## config.mk

```make
export PLATFORM = asap7
export DESIGN_NAME = chess_layout_streamer
export DESIGN_NICKNAME = d
export VERILOG_FILES = /design/src/rtl/chess_layout_streamer.sv
export SDC_FILE = /design/constraint.sdc
export NUM_CORES = 1
export LEC_CHECK = 0
export BUFFER_PORTS_ARGS = -buffer_cell BUFx2_ASAP7_75t_R
export CORE_AREA = 1 1 26.7 26.9
export CORNER = BC
export CTS_CLUSTER_SIZE = 30
export DETAILED_ROUTE_END_ITERATION = 12
export DIE_AREA = 0 0 27.7 27.9
export PLACE_DENSITY = 0.82
export SYNTH_ARGS = -nofsm -noshare
export SYNTH_HDL_FRONTEND = slang
export SYNTH_SLANG_ARGS = --single-unit
```

## constraint.sdc

```tcl
# times in ps, capacitances in fF
create_clock -name OutClock -period 1250 [get_ports OutClock]
set_input_delay 250 -clock OutClock [delete_from_list [all_inputs] [get_ports OutClock]]
set_output_delay 250 -clock OutClock [all_outputs]
set_load 1 [all_outputs]
```

## src/rtl/chess_layout_streamer.sv

```systemverilog
// rtl/chess_layout_streamer.sv - renders a captured 8x8 chess layout as a 32x32 RGB565 pixel stream
// Each square is 4x4 pixels; highlight rings take the outer pixels, the piece takes the 2x2 interior.
module chess_layout_streamer #(
   parameter int CHESS_SQUARES = 64,
   parameter int SQUARE_WIDTH  = 8,
   parameter int MATRIX_WIDTH  = CHESS_SQUARES*SQUARE_WIDTH
) (
   input  logic                    OutClock,
   input  logic                    resetApp,
   input  logic [MATRIX_WIDTH-1:0] Layout,
   input  logic                    FrameStart,
   input  logic                    PixelReady,
   output logic [15:0]             PixelData,
   output logic                    PixelValid,
   output logic [4:0]              PixelX,
   output logic [4:0]              PixelY,
   output logic                    Busy,
   output logic                    FrameDone
);

   localparam logic [1:0] ST_IDLE   = 2'd0;
   localparam logic [1:0] ST_STREAM = 2'd1;
   localparam logic [1:0] ST_DONE   = 2'd2;

   logic [1:0]              r_state;
   logic [MATRIX_WIDTH-1:0] r_snap;
   logic [9:0]              r_cnt;
   logic [15:0]             r_pix;

   logic [MATRIX_WIDTH-1:0] w_src;
   logic [9:0]              w_cnt;
   logic [5:0]              w_idx;
   logic [6:0]              w_rec;
   logic [1:0]              w_sx;
   logic [1:0]              w_sy;
   logic                    w_border;
   logic                    w_last;
   logic [15:0]             w_color;

   // Pixel 0 is coloured straight from Layout because the snapshot loads on the same edge.
   assign w_src    = (r_state == ST_IDLE) ? Layout : r_snap;
   assign w_cnt    = (r_state == ST_IDLE) ? 10'd0 : r_cnt + 10'd1;
   assign w_idx    = {w_cnt[9:7], w_cnt[4:2]};
   assign w_rec    = w_src[int'(w_idx)*SQUARE_WIDTH +: 7];
   assign w_sx     = w_cnt[1:0];
   assign w_sy     = w_cnt[6:5];
   assign w_border = (w_sx == 2'd0) || (w_sx == 2'd3) || (w_sy == 2'd0) || (w_sy == 2'd3);
   assign w_last   = (r_cnt == 10'd1023);

   always_comb begin
      w_color = 16'h0000;
      if (w_border && w_rec[6])
         w_color = 16'hF800;
      else if (w_border && w_rec[4])
         w_color = 16'hFFE0;
      else if (w_border && w_rec[5])
         w_color = 16'h07E0;
      else if (!w_border && (w_rec[2:0] != 3'd0))
         w_color = w_rec[3] ? 16'hFFFF : 16'h0000;
      else
         w_color = (w_cnt[2] ^ w_cnt[7]) ? 16'h8410 : 16'hC618;
   end

   always_ff @(posedge OutClock or posedge resetApp) begin
      if (resetApp) begin
         r_state <= ST_IDLE;
         r_snap  <= '0;
         r_cnt   <= 10'd0;
         r_pix   <= 16'h0000;
      end else begin
         case (r_state)
            ST_IDLE: begin
               if (FrameStart) begin
                  r_snap  <= Layout;
                  r_cnt   <= 10'd0;
                  r_pix   <= w_color;
                  r_state <= ST_STREAM;
               end
            end
            ST_STREAM: begin
               if (PixelReady) begin
                  if (w_last) begin
                     r_cnt   <= 10'd0;
                     r_pix   <= 16'h0000;
                     r_state <= ST_DONE;
                  end else begin
                     r_cnt <= w_cnt;
                     r_pix <= w_color;
                  end
               end
            end
            ST_DONE: begin
               r_state <= ST_IDLE;
            end
            default: begin
               r_state <= ST_IDLE;
            end
         endcase
      end
   end

   // The counter is zero whenever no frame streams, so coordinates read 0 outside STREAM.
   assign PixelData  = r_pix;
   assign PixelX     = r_cnt[4:0];
   assign PixelY     = r_cnt[9:5];
   assign PixelValid = (r_state == ST_STREAM);
   assign Busy       = (r_state != ST_IDLE);
   assign FrameDone  = (r_state == ST_DONE);

endmodule
```

==> summary.md, run 1 <==
| Metric | Value |
|---|---|
| Maximum number of pins on one net before global-route repair | 133 |
| Mapped Area | 373 um2 |
| M3 Routed Length | slightly above 5 mm |
| Number of design rule violations left after detail routing | 0 |
| Switching power as a share of total power | 37.7% |
| Io pins | 545 |
| Clock buffer count from CTS | 25 |
| Overall fraction of global-route tracks in use | 16.6% |
| Fillcell total | 3,328 |
| Routed length per instance | between 3 and 4 um |
| Required time at the endpoint of the critical path | 1000 ps |
| Peak Freq | ~1600 MHz |
| Via count of the first global-routing pass | roughly 26k |
| Static Leak | 219 nW |
| Combinational group share of total power | between 50% and 60% |
| Run status | complete, but fails checks |
| Synthesis Warnings | 1 |
| Total core area | between 600 and 700 um2 |
| Hold/Removal Path Class | reg -> reg |
| Row count | between 90 and 100 |
| Endpoint type of the worst setup path | primary output |
| Critical Path AT | 376 ps |
| Finish-stage setup viols | 0 |
| Synthesis-to-layout area growth | 15.7% |
| CTS H-tree depth | 1 |
| Final Net Count | around 3.8k |
| Max Used Layer | M6 |
| Number of vias after detailed routing | 28.9k |
| Worst-path clk slew | 15 ps |
| Sink count of the clock tree | 469 |
| Drt initial violations | ~1.0k |
| Count of buffers from port buffering | 480 |
| Global-route wire length before repair | 15.7 mm |
| Count of antenna diodes in the layout | 0 |
| PD cells | 7900 nW/um2 |
| Final standard cell area without fillers | roughly 430 um2 |
| Remaining Overflow, GRT | 0 |
| Final critical path time including I/O delays and setup | 626 ps |
| Worst max-slew margin expressed relative to the limit | -25.7% |
| Synth Instances | around 2.5k |
| Average via count per standard cell | roughly 8.1 |
| Number of register bits inferred by synthesis | 469 |
| Endpoint of the worst register-to-register path | r_snap[6] |
| Number of cell instances on the worst register-to-register path | 6 |
| Destination of the critical timing path | Busy |
| Switch Pwr | 1.28 mW |
| Worst-case register-to-register setup slack | roughly 650 ps |
| Largest fanout of any net on the critical path | 51 |
| Fraction of final layout cells sized beyond drive strength 1 | 38.5% |
| Violations in the final reports | slew limit |
| Max-slew violations | 84 |
| Part of the total power dissipated in the clock network | 12.1% |
| Hold bufs inserted after CTS | 0 |
| Die H | 27.9 um |
| Sequential cell area fraction in the yosys report | approximately 48% |
| Setup crit start | r_state[0] |
| Placer Congestion | 0.600 |
| Die Area | 773 um2 |
| RSZ-0062 raised after global routing | no |
| Overall die width | 27.7 um |
| RR Startpoint | r_state[0] |
| Hold violation total from the final report | 0 |
| Critical path class | reg -> out |
| Flop pwr share | 34.7% |
| Clock root buffer | BUFx8_ASAP7_75t_R |
| TritonCTS clock tree | built |
| Length of the first detailed-routing pass in iterations | 4 |
| Post-synth cell types | 47 |
| Max Cap Violations | 0 |
| Tightest Pin Transition | 402 ps |
| Buffer depth of the longest clock path | 3 |
| Skew final | 10.4 ps |
| Clock latency of the later-clocked register in the worst-skew pair | 78 ps |
| Buffer count from post-CTS setup fixing | 0 |
| VDD IR max | about 2800 uV |
| Ratio of final minimum period to clock period | approximately half |
| Startpoint type of the worst setup path | flip-flop |
| Total internal power | 2.12 mW |
| Async set-or-reset flop fraction in the synthesized netlist | 100% |
| Antenna-violating nets left | 0 |
| DP Wirelength | 7.57 mm |
| Placed Area | 421 um2 |
| Total routed wirelength | 11.0 mm |
| Commonest register cell after synthesis | DFFASRHQNx1_ASAP7_75t_R |
| Setup TNS | 0 ps |
| Total routed wire length on the M2 layer | roughly 3.3 mm |
| Avg Cell Area, Syn | approximately 0.15 um2 |
| Initial core utilization | a little under three fifths |
| Routed wire length on M4 | 1.95 mm |
| Total of cells resized after clock tree synthesis | 0 |
[how the worst min path moves through the flow]
stage / start / to / slack (ps) / cells past startpoint
after floorplan: r_snap[112] / r_snap[112] / 46 / 2
after global placement: r_snap[144] / r_snap[144] / 47 / 2
after detailed placement: r_snap[64] / r_snap[64] / 47 / 2
after CTS: r_snap[64] / r_snap[64] / 47 / 2
after global routing: r_snap[112] / r_snap[112] / 48 / 2
final: r_snap[88] / r_snap[88] / 47 / 2
[placed cells by master (no fill, tap or decap), types with 5 or more instances in the layout]
cell / netlist / layout
AND2x2_ASAP7_75t_R: 96 / 96
AND3x1_ASAP7_75t_R: 70 / 69
AND4x1_ASAP7_75t_R: 19 / 19
AND5x1_ASAP7_75t_R: 7 / 7
AO21x1_ASAP7_75t_R: 158 / 157
AO221x1_ASAP7_75t_R: 34 / 33
AO31x2_ASAP7_75t_R: 5 / 5
AO32x1_ASAP7_75t_R: 38 / 38
AOI211x1_ASAP7_75t_R: 11 / 11
AOI21x1_ASAP7_75t_R: 27 / 27
BUFx16f_ASAP7_75t_R: 0 / 22
BUFx2_ASAP7_75t_R: 188 / 481
BUFx3_ASAP7_75t_R: 15 / 18
BUFx6f_ASAP7_75t_R: 12 / 9
BUFx8_ASAP7_75t_R: 0 / 6
DFFASRHQNx1_ASAP7_75t_R: 469 / 469
INVx1_ASAP7_75t_R: 88 / 87
INVx3_ASAP7_75t_R: 0 / 5
INVx4_ASAP7_75t_R: 0 / 5
INVx5_ASAP7_75t_R: 0 / 5
NAND2x1_ASAP7_75t_R: 514 / 512
NOR2x1_ASAP7_75t_R: 29 / 29
NOR3x1_ASAP7_75t_R: 5 / 5
OA211x2_ASAP7_75t_R: 74 / 74
OA21x2_ASAP7_75t_R: 483 / 483
OA31x2_ASAP7_75t_R: 10 / 10
OAI21x1_ASAP7_75t_R: 15 / 15
OR2x2_ASAP7_75t_R: 19 / 19
OR3x1_ASAP7_75t_R: 49 / 49
OR4x1_ASAP7_75t_R: 24 / 24
TIEHIx1_ASAP7_75t_R: 1 / 469
[flip-flops by register name (all words and copies together) (netlist names)]
signal and count:
r_snap 448, r_cnt 10, PixelData 9, r_state 2
[power by group through the flow]
stage | logic (mW) | registers, mW | clock network (mW)
5_1_grt | 1.86 | 1.20 | 0.427
4_1_cts | 1.77 | 1.18 | 0.412
3_3_place_gp | 1.74 | 1.19 | 0
3_5_place_dp | 1.76 | 1.19 | 0
2_1_floorplan | 1.55 | 1.19 | 0
6_report | 1.81 | 1.18 | 0.413
[critical path, stage by stage (launching register included)]
cell                     delay, ps
DFFASRHQNx1_ASAP7_75t_R         85
AND2x2_ASAP7_75t_R              40
INVx3_ASAP7_75t_R               32
BUFx3_ASAP7_75t_R               49
BUFx2_ASAP7_75t_R               32
[cells by family after synthesis]
group	share of synthesized area [%]
simple gates	20.3
other cells	0.0117
flops	47.7
buf+inv	5.72
compound gates	25.9
xor+xnor	0.313
[final cells by class]
type	instances	area, um2	area share [%]
Inverter	90	4.01	0.930
Clock inverter	14	1.31	0.304
Sequential cell	469	178	41.2
Tie cell	469	20.5	4.76
Timing Repair Buffer	508	38.1	8.85
Clock buffer	31	8.65	2.01
Tap cell	238	6.94	1.61
Multi-Input combinational cell	1738	174	40.3
[Yosys cell counts, types with 34 or more instances]
cell type,n,area (um2)
DFFASRHQNx1_ASAP7_75t_R,469,178
OR3x1_ASAP7_75t_R,49,4.29
AND3x1_ASAP7_75t_R,70,6.12
OA21x2_ASAP7_75t_R,483,49.3
AND2x2_ASAP7_75t_R,96,8.40
NAND2x1_ASAP7_75t_R,514,45.0
AO221x1_ASAP7_75t_R,34,4.96
AO21x1_ASAP7_75t_R,158,13.8
AO32x1_ASAP7_75t_R,38,4.43
INVx1_ASAP7_75t_R,88,3.85
BUFx2_ASAP7_75t_R,188,13.7
OA211x2_ASAP7_75t_R,74,8.63
[metrics by stage]
| stage | util, % | worst slack, ps | total power [mW] | cells | hold WS (ps) |
|---|---|---|---|---|---|
| after global placement | 64.0 | 680 | 2.93 | 3511 | 47.0 |
| after detailed placement | 64.0 | 684 | 2.96 | 3512 | 46.9 |
| after floorplan | - | 98.0 | 2.75 | 2986 | 45.7 |
| after CTS | 65.5 | 629 | 3.37 | 3557 | 47.3 |
| final | 65.5 | 624 | 3.41 | 3557 | 47.4 |
| after global routing | 65.5 | 620 | 3.48 | 3557 | 48.2 |
[routing by layer]
metal / GRT usage [%] / up-vias
M1: - / 9784
M2: 38.1 / 15700
M3: 32.4 / 2977
M4: 6.41 / 428
M5: 5.24 / 8
M6: 0 / 0
M7: 0 / -
No activity file was read; power rests on OpenSTA's default activity.
==> run 2: changes to the inputs <==
==> constraint.sdc (replaced) <==
# times in ps, capacitances in fF
create_clock -name OutClock -period 590 [get_ports OutClock]
set_input_delay 118 -clock OutClock [delete_from_list [all_inputs] [get_ports OutClock]]
set_output_delay 118 -clock OutClock [all_outputs]
set_load 1 [all_outputs]
==> summary.md, run 2 (synthesis gave the netlist of run 1 again) <==
| Metric | Value |
|---|---|
| Hold/Removal Path Class | reg -> reg |
| Placer Congestion | 0.622 |
| PD cells | 16,600 nW/um2 |
| Max-slew violations | 0 |
| Routed length per instance | around 3.1 um |
| Count of antenna diodes in the layout | 0 |
| Row count | 95 |
| Setup TNS | 0 ps |
| Register with the most flip-flops | r_snap |
| Hold bufs inserted after CTS | 0 |
| Drt initial violations | 961 |
| Average via count per standard cell | about 8.2 |
| Fillcell total | roughly 3.3k |
| Io pins | 545 |
| Overall die width | 27.7 um |
| Placed insts | 3,536 |
| Max Cap Violations | 0 |
| Initial core utilization | between 50 and 60% |
| Total of cells resized after clock tree synthesis | 0 |
| Buffer depth of the longest clock path | 3 |
| Final critical path time including I/O delays and setup | 495 ps |
| Required time at the endpoint of the critical path | about 640 ps |
| Largest fanout of any net on the critical path | 28 |
| VDD IR max | 5260 uV |
| Critical Path AT | 550 ps |
| Via count of the first global-routing pass | 26.2k |
| Tightest Pin Transition | 257 ps |
| Die Area | 773 um2 |
| CTS H-tree depth | 1 |
| Static Leak | ~220 nW |
| Flop pwr share | between 30% and 40% |
| Overall fraction of global-route tracks in use | ~17% |
| Post-placement worst setup slack | between 100 and 150 ps |
| Global-route wire length before repair | 15.9 mm |
| Die H | 27.9 um |
| Placed Area | between 400 and 500 um2 |
| Clock buffer count from CTS | 24 |
| Fraction of final layout cells sized beyond drive strength 1 | slightly below 40% |
| Ratio of final minimum period to clock period | 84.0% |
| Startpoint type of the worst setup path | flip-flop |
| Combinational group share of total power | between 50% and 60% |
| Largest register FFs | 448 |
| Antenna-violating nets left | 0 |
| Maximum number of pins on one net before global-route repair | 105 |
| Skew final | 10.9 ps |
| Total internal power | between 4 and 5 mW |
| Commonest cells after routing, fill and taps aside | NAND2x1_ASAP7_75t_R (512), BUFx2_ASAP7_75t_R (484), OA21x2_ASAP7_75t_R (483) |
| Clock latency of the later-clocked register in the worst-skew pair | around 76 ps |
| Length of the first detailed-routing pass in iterations | 5 |
| Final Net Count | 3,841 |
| Part of the total power dissipated in the clock network | 12.2% |
| Finish-stage setup viols | 0 |
| Endpoint type of the worst setup path | flip-flop |
| Switch Pwr | 2.72 mW |
| Total core area | around 660 um2 |
| Run status | completed |
| Worst max-slew margin expressed relative to the limit | 19.6% |
| Final standard cell area without fillers | 434 um2 |
| Peak Freq | 2020 MHz |
| Number of design rule violations left after detail routing | 0 |
| Hold violation total from the final report | 0 |
| Total routed wirelength | 11.1 mm |
| Buffer count from post-CTS setup fixing | 0 |
| TritonCTS clock tree | built |
| DP Wirelength | 7.81 mm |
| Final instance count without filler cells | roughly 3.6k |
| Leading cell type in the layout, fill and taps excluded | NAND2x1_ASAP7_75t_R |
| Clock root buffer | BUFx8_ASAP7_75t_R |
| Count of buffers from port buffering | 480 |
| Worst-path clk slew | 22 ps |
| Number of vias after detailed routing | 29.4k |
| RSZ-0062 raised after global routing | no |
| Sink count of the clock tree | 469 |
| Synthesis-to-layout area growth | 16.5% |
| Critical path class | reg -> reg |
| Switching power as a share of total power | 37.8% |
| Core Util, Final | between 60% and 70% |
| Min setup slack post-route | 94.7 ps |
| Remaining Overflow, GRT | 0 |
-- run 2: changes by cell type in the layout (fill, tap and decap cells not counted), sizes merged --
| cell | change |
|---|---|
| BUF | +30 |
| INV | -7 |
| CKINVDC | +1 |
-- run 2: power groups by stage --
| stage | sequential, mW | clock, mW | combinational (mW) |
|---|---|---|---|
| finish | 2.50 | 0.879 | 3.83 |
| CTS | 2.49 | 0.875 | 3.77 |
| floorplan | 2.49 | 0 | 3.29 |
| global route | 2.52 | 0.907 | 3.93 |
| detailed placement | 2.52 | 0 | 3.75 |
| global placement | 2.51 | 0 | 3.71 |
-- run 2: critical path, cell delays in order (launching register included) --
cell	delay (ps)
DFFASRHQNx1_ASAP7_75t_R	79
OAI21x1_ASAP7_75t_R	66
BUFx3_ASAP7_75t_R	49
AO21x1_ASAP7_75t_R	46
OR3x1_ASAP7_75t_R	27
OA211x2_ASAP7_75t_R	26
AO221x1_ASAP7_75t_R	27
OA31x2_ASAP7_75t_R	22
OA211x2_ASAP7_75t_R	32
OAI21x1_ASAP7_75t_R	24
AO211x2_ASAP7_75t_R	30
AO32x2_ASAP7_75t_R	20
-- run 2: final cells by class --
| type | instances | area [um2] | share of cell area, % |
|---|---|---|---|
| clock buffers | 36 | 9.27 | 2.13 |
| clock inverters | 8 | 0.933 | 0.215 |
| inverters | 90 | 4.05 | 0.933 |
| multi-input cells | 1738 | 174 | 40.0 |
| flip-flops and latches | 469 | 178 | 40.9 |
| well taps | 238 | 6.94 | 1.60 |
| tie cells | 469 | 20.5 | 4.72 |
| repair buffers | 533 | 41.1 | 9.47 |
-- run 2: metrics by stage --
step | hold slack, ps | power [mW]
2_1_floorplan | 45.7 | 5.78
6_report | 47.5 | 7.21
3_5_place_dp | 47.0 | 6.27
3_3_place_gp | 46.6 | 6.21
4_1_cts | 46.9 | 7.14
5_1_grt | 46.9 | 7.36
-- run 2: metal layers --
metal  up-vias  wire length (um)  track usage [%]
M1        9831                 -                -
M2       15900              3220             38.6
M3        3170              5150             33.0
M4         484              2030             5.87
M5          10               698             5.83
M6           0                 6                0
M7           -                 0                0
-- run 2: final timing paths --
check / start / to / slack, ps / cells past startpoint
min: r_snap[80] / r_snap[80] / 47 / 2
min reg2reg: r_snap[80] / r_snap[80] / 47 / 2
max in group asynchronous: resetApp / r_snap[139] / 378 / 4
max: r_cnt[2] / PixelData[8] / 95 / 11
max reg2reg: r_cnt[2] / PixelData[8] / 95 / 11
min in group asynchronous: resetApp / r_snap[378] / 52 / 2
==> run 3: changes to the inputs <==
==> constraint.sdc (replaced) <==
# times in ps, capacitances in fF
create_clock -name OutClock -period 510 [get_ports OutClock]
set_input_delay 102 -clock OutClock [delete_from_list [all_inputs] [get_ports OutClock]]
set_output_delay 102 -clock OutClock [all_outputs]
set_load 1 [all_outputs]
==> summary.md, run 3 (synthesis gave the netlist of run 1 again) <==
| Metric | Value |
|---|---|
| Hold violation total from the final report | 0 |
| Setup TNS | 0 ps |
| Most repeated library cell on the critical path | AO221x1_ASAP7_75t_R |
| Number of buffers and inverters on the critical path | 3 |
| Total of cells resized after clock tree synthesis | 0 |
| Clock buffer count from CTS | 25 |
| Clock latency of the later-clocked register in the worst-skew pair | 81 ps |
| Maximum number of pins on one net before global-route repair | 150 |
| TritonCTS clock tree | built |
| Final critical path time including I/O delays and setup | 503 ps |
| Routed length per instance | 3.07 um |
| Startpoint type of the worst setup path | flip-flop |
| Number of cell instances on the worst register-to-register path | 11 |
| Total core area | 658 um2 |
| Hold/Removal Path Class | in -> reg |
| Overall fraction of global-route tracks in use | 16.7% |
| PD cells | 19,300 nW/um2 |
| Destination of the critical timing path | PixelData[8] |
| Peak Freq | 1990 MHz |
| Largest fanout of any net on the critical path | 68 |
| Buffer count from post-CTS setup fixing | 0 |
| Average via count per standard cell | between 8 and 9 |
| Number of vias after detailed routing | 29.4k |
| Endpoint of the worst register-to-register path | PixelData[8] |
| Setup crit start | r_state[1] |
| Row count | 95 |
| Hold depth | 2 |
| Static Leak | 226 nW |
| Core Util, Final | 66.2% |
| Register with the most flip-flops | r_snap |
| Tightest Pin Transition | a little over 300 ps |
| Remaining Overflow, GRT | 0 |
| Synthesis-to-layout area growth | 16.9% |
| CTS H-tree depth | 1 |
| Die H | 27.9 um |
| Antenna-violating nets left | 0 |
| Ratio of final minimum period to clock period | 98.7% |
| DP Wirelength | about 7.8 mm |
| Drt initial violations | 903 |
| Via count of the first global-routing pass | 25.9k |
| Sink count of the clock tree | 469 |
| Worst-case register-to-register setup slack | 7 ps |
| Die Area | 773 um2 |
| Worst-path clk slew | 17 ps |
| Finish-stage setup viols | 0 |
| Fraction of final layout cells sized beyond drive strength 1 | 39.1% |
| Critical path class | reg -> reg |
| Count of antenna diodes in the layout | 0 |
| Max Cap Violations | 0 |
| Critical Path AT | 572 ps |
| Overall die width | 27.7 um |
| Total routed wire length on the M2 layer | between 3 and 4 mm |
| VDD IR max | 6090 uV |
| Power consumption | about 8.4 mW |
| Routed wire length on M4 | between 1.5 and 2 mm |
| Number of design rule violations left after detail routing | 0 |
| Worst max-slew margin expressed relative to the limit | around 4.4% |
| RR Startpoint | r_state[1] |
| Count of buffers from port buffering | 480 |
| Endpoint type of the worst setup path | flip-flop |
| Max-slew violations | 0 |
| Critical hold path startpoint | Layout[282] |
| Buffer depth of the longest clock path | 3 |
| Final Net Count | 3,846 |
| Fillcell total | 3,250 |
| Clock root buffer | BUFx8_ASAP7_75t_R |
| M3 Routed Length | ~5.2 mm |
| RSZ-0062 raised after global routing | no |
| Initial core utilization | 56.7% |
| Largest register FFs | 448 |
| Commonest cells after routing, fill and taps aside | NAND2x1_ASAP7_75t_R (512), BUFx2_ASAP7_75t_R (486), OA21x2_ASAP7_75t_R (483) |
| Top delay family on crit path | compound AO/OA/AOI/OAI gates |
| Hold bufs inserted after CTS | 0 |
| Global-route wire length before repair | around 16 mm |
| Io pins | 545 |
| Length of the first detailed-routing pass in iterations | 4 |
| Total routed wirelength | 11.0 mm |
| Leading cell type in the layout, fill and taps excluded | NAND2x1_ASAP7_75t_R |
| Cell chain of the critical path | BUFx3 > AND2x2 > INVx3 > BUFx6f > NAND2x2 > AOI21x1 > AO221x1 > OA211x2 > AO221x1 > AO211x2 > AO32x2 |
| Placer Congestion | 0.613 |
| Cell type of the slowest stage on the worst timing path | NAND2x2_ASAP7_75t_R |
| Run status | completed |
| Number of cells on the critical path | 11 |
| Skew final | 14.6 ps |
| Required time at the endpoint of the critical path | 579 ps |
| Max stage delay on crit path | around 93 ps |
[run 3: final cells by class]
type	instances	area, um2	share of cell area, %
tie	469	20.5	4.71
clock inverter	9	0.816	0.187
inverter	90	4.13	0.947
sequential	469	178	40.8
timing repair buffer	537	42.4	9.74
multi-input combinational	1738	174	39.9
clock buffer	37	9.30	2.14
tap	238	6.94	1.59
[run 3: per-stage QoR]
stage / setup slack (ps) / std cells / hold slack (ps) / area [um2]
3_5_place_dp: 57.7 / 3540 / 47.0 / 425
4_1_cts: 53.4 / 3586 / 32.0 / 435
5_1_grt: 18.9 / 3587 / 30.6 / 436
2_1_floorplan: 113 / 2986 / 45.7 / 393
3_3_place_gp: 61.2 / 3540 / 47.0 / 425
6_report: 6.68 / 3587 / 33.2 / 436
[run 3: power breakdown]
part           total, mW  internal, mW  switching (mW)  leakage (nW)
Combinational       4.48          2.32            2.16           159
Sequential          2.89          2.40           0.491          57.8
Clock               1.02         0.522           0.497          9.73
[run 3: worst min path at each step]
stage                   to  slack [ps]
3_3_place_gp   r_snap[144]          47
2_1_floorplan  r_snap[112]          46
3_5_place_dp    r_snap[64]          47
5_1_grt        r_snap[282]          31
4_1_cts        r_snap[298]          32
6_report       r_snap[282]          33
[run 3: metal layers]
layer	vias up	share of wire, %	GRT usage [%]
M5	12	5.2	4.58
M2	15900	29	37.4
M6	0	0.11	0
M1	9841	-	-
M7	-	0	0
M4	456	18	6.88
M3	3143	48	33.5
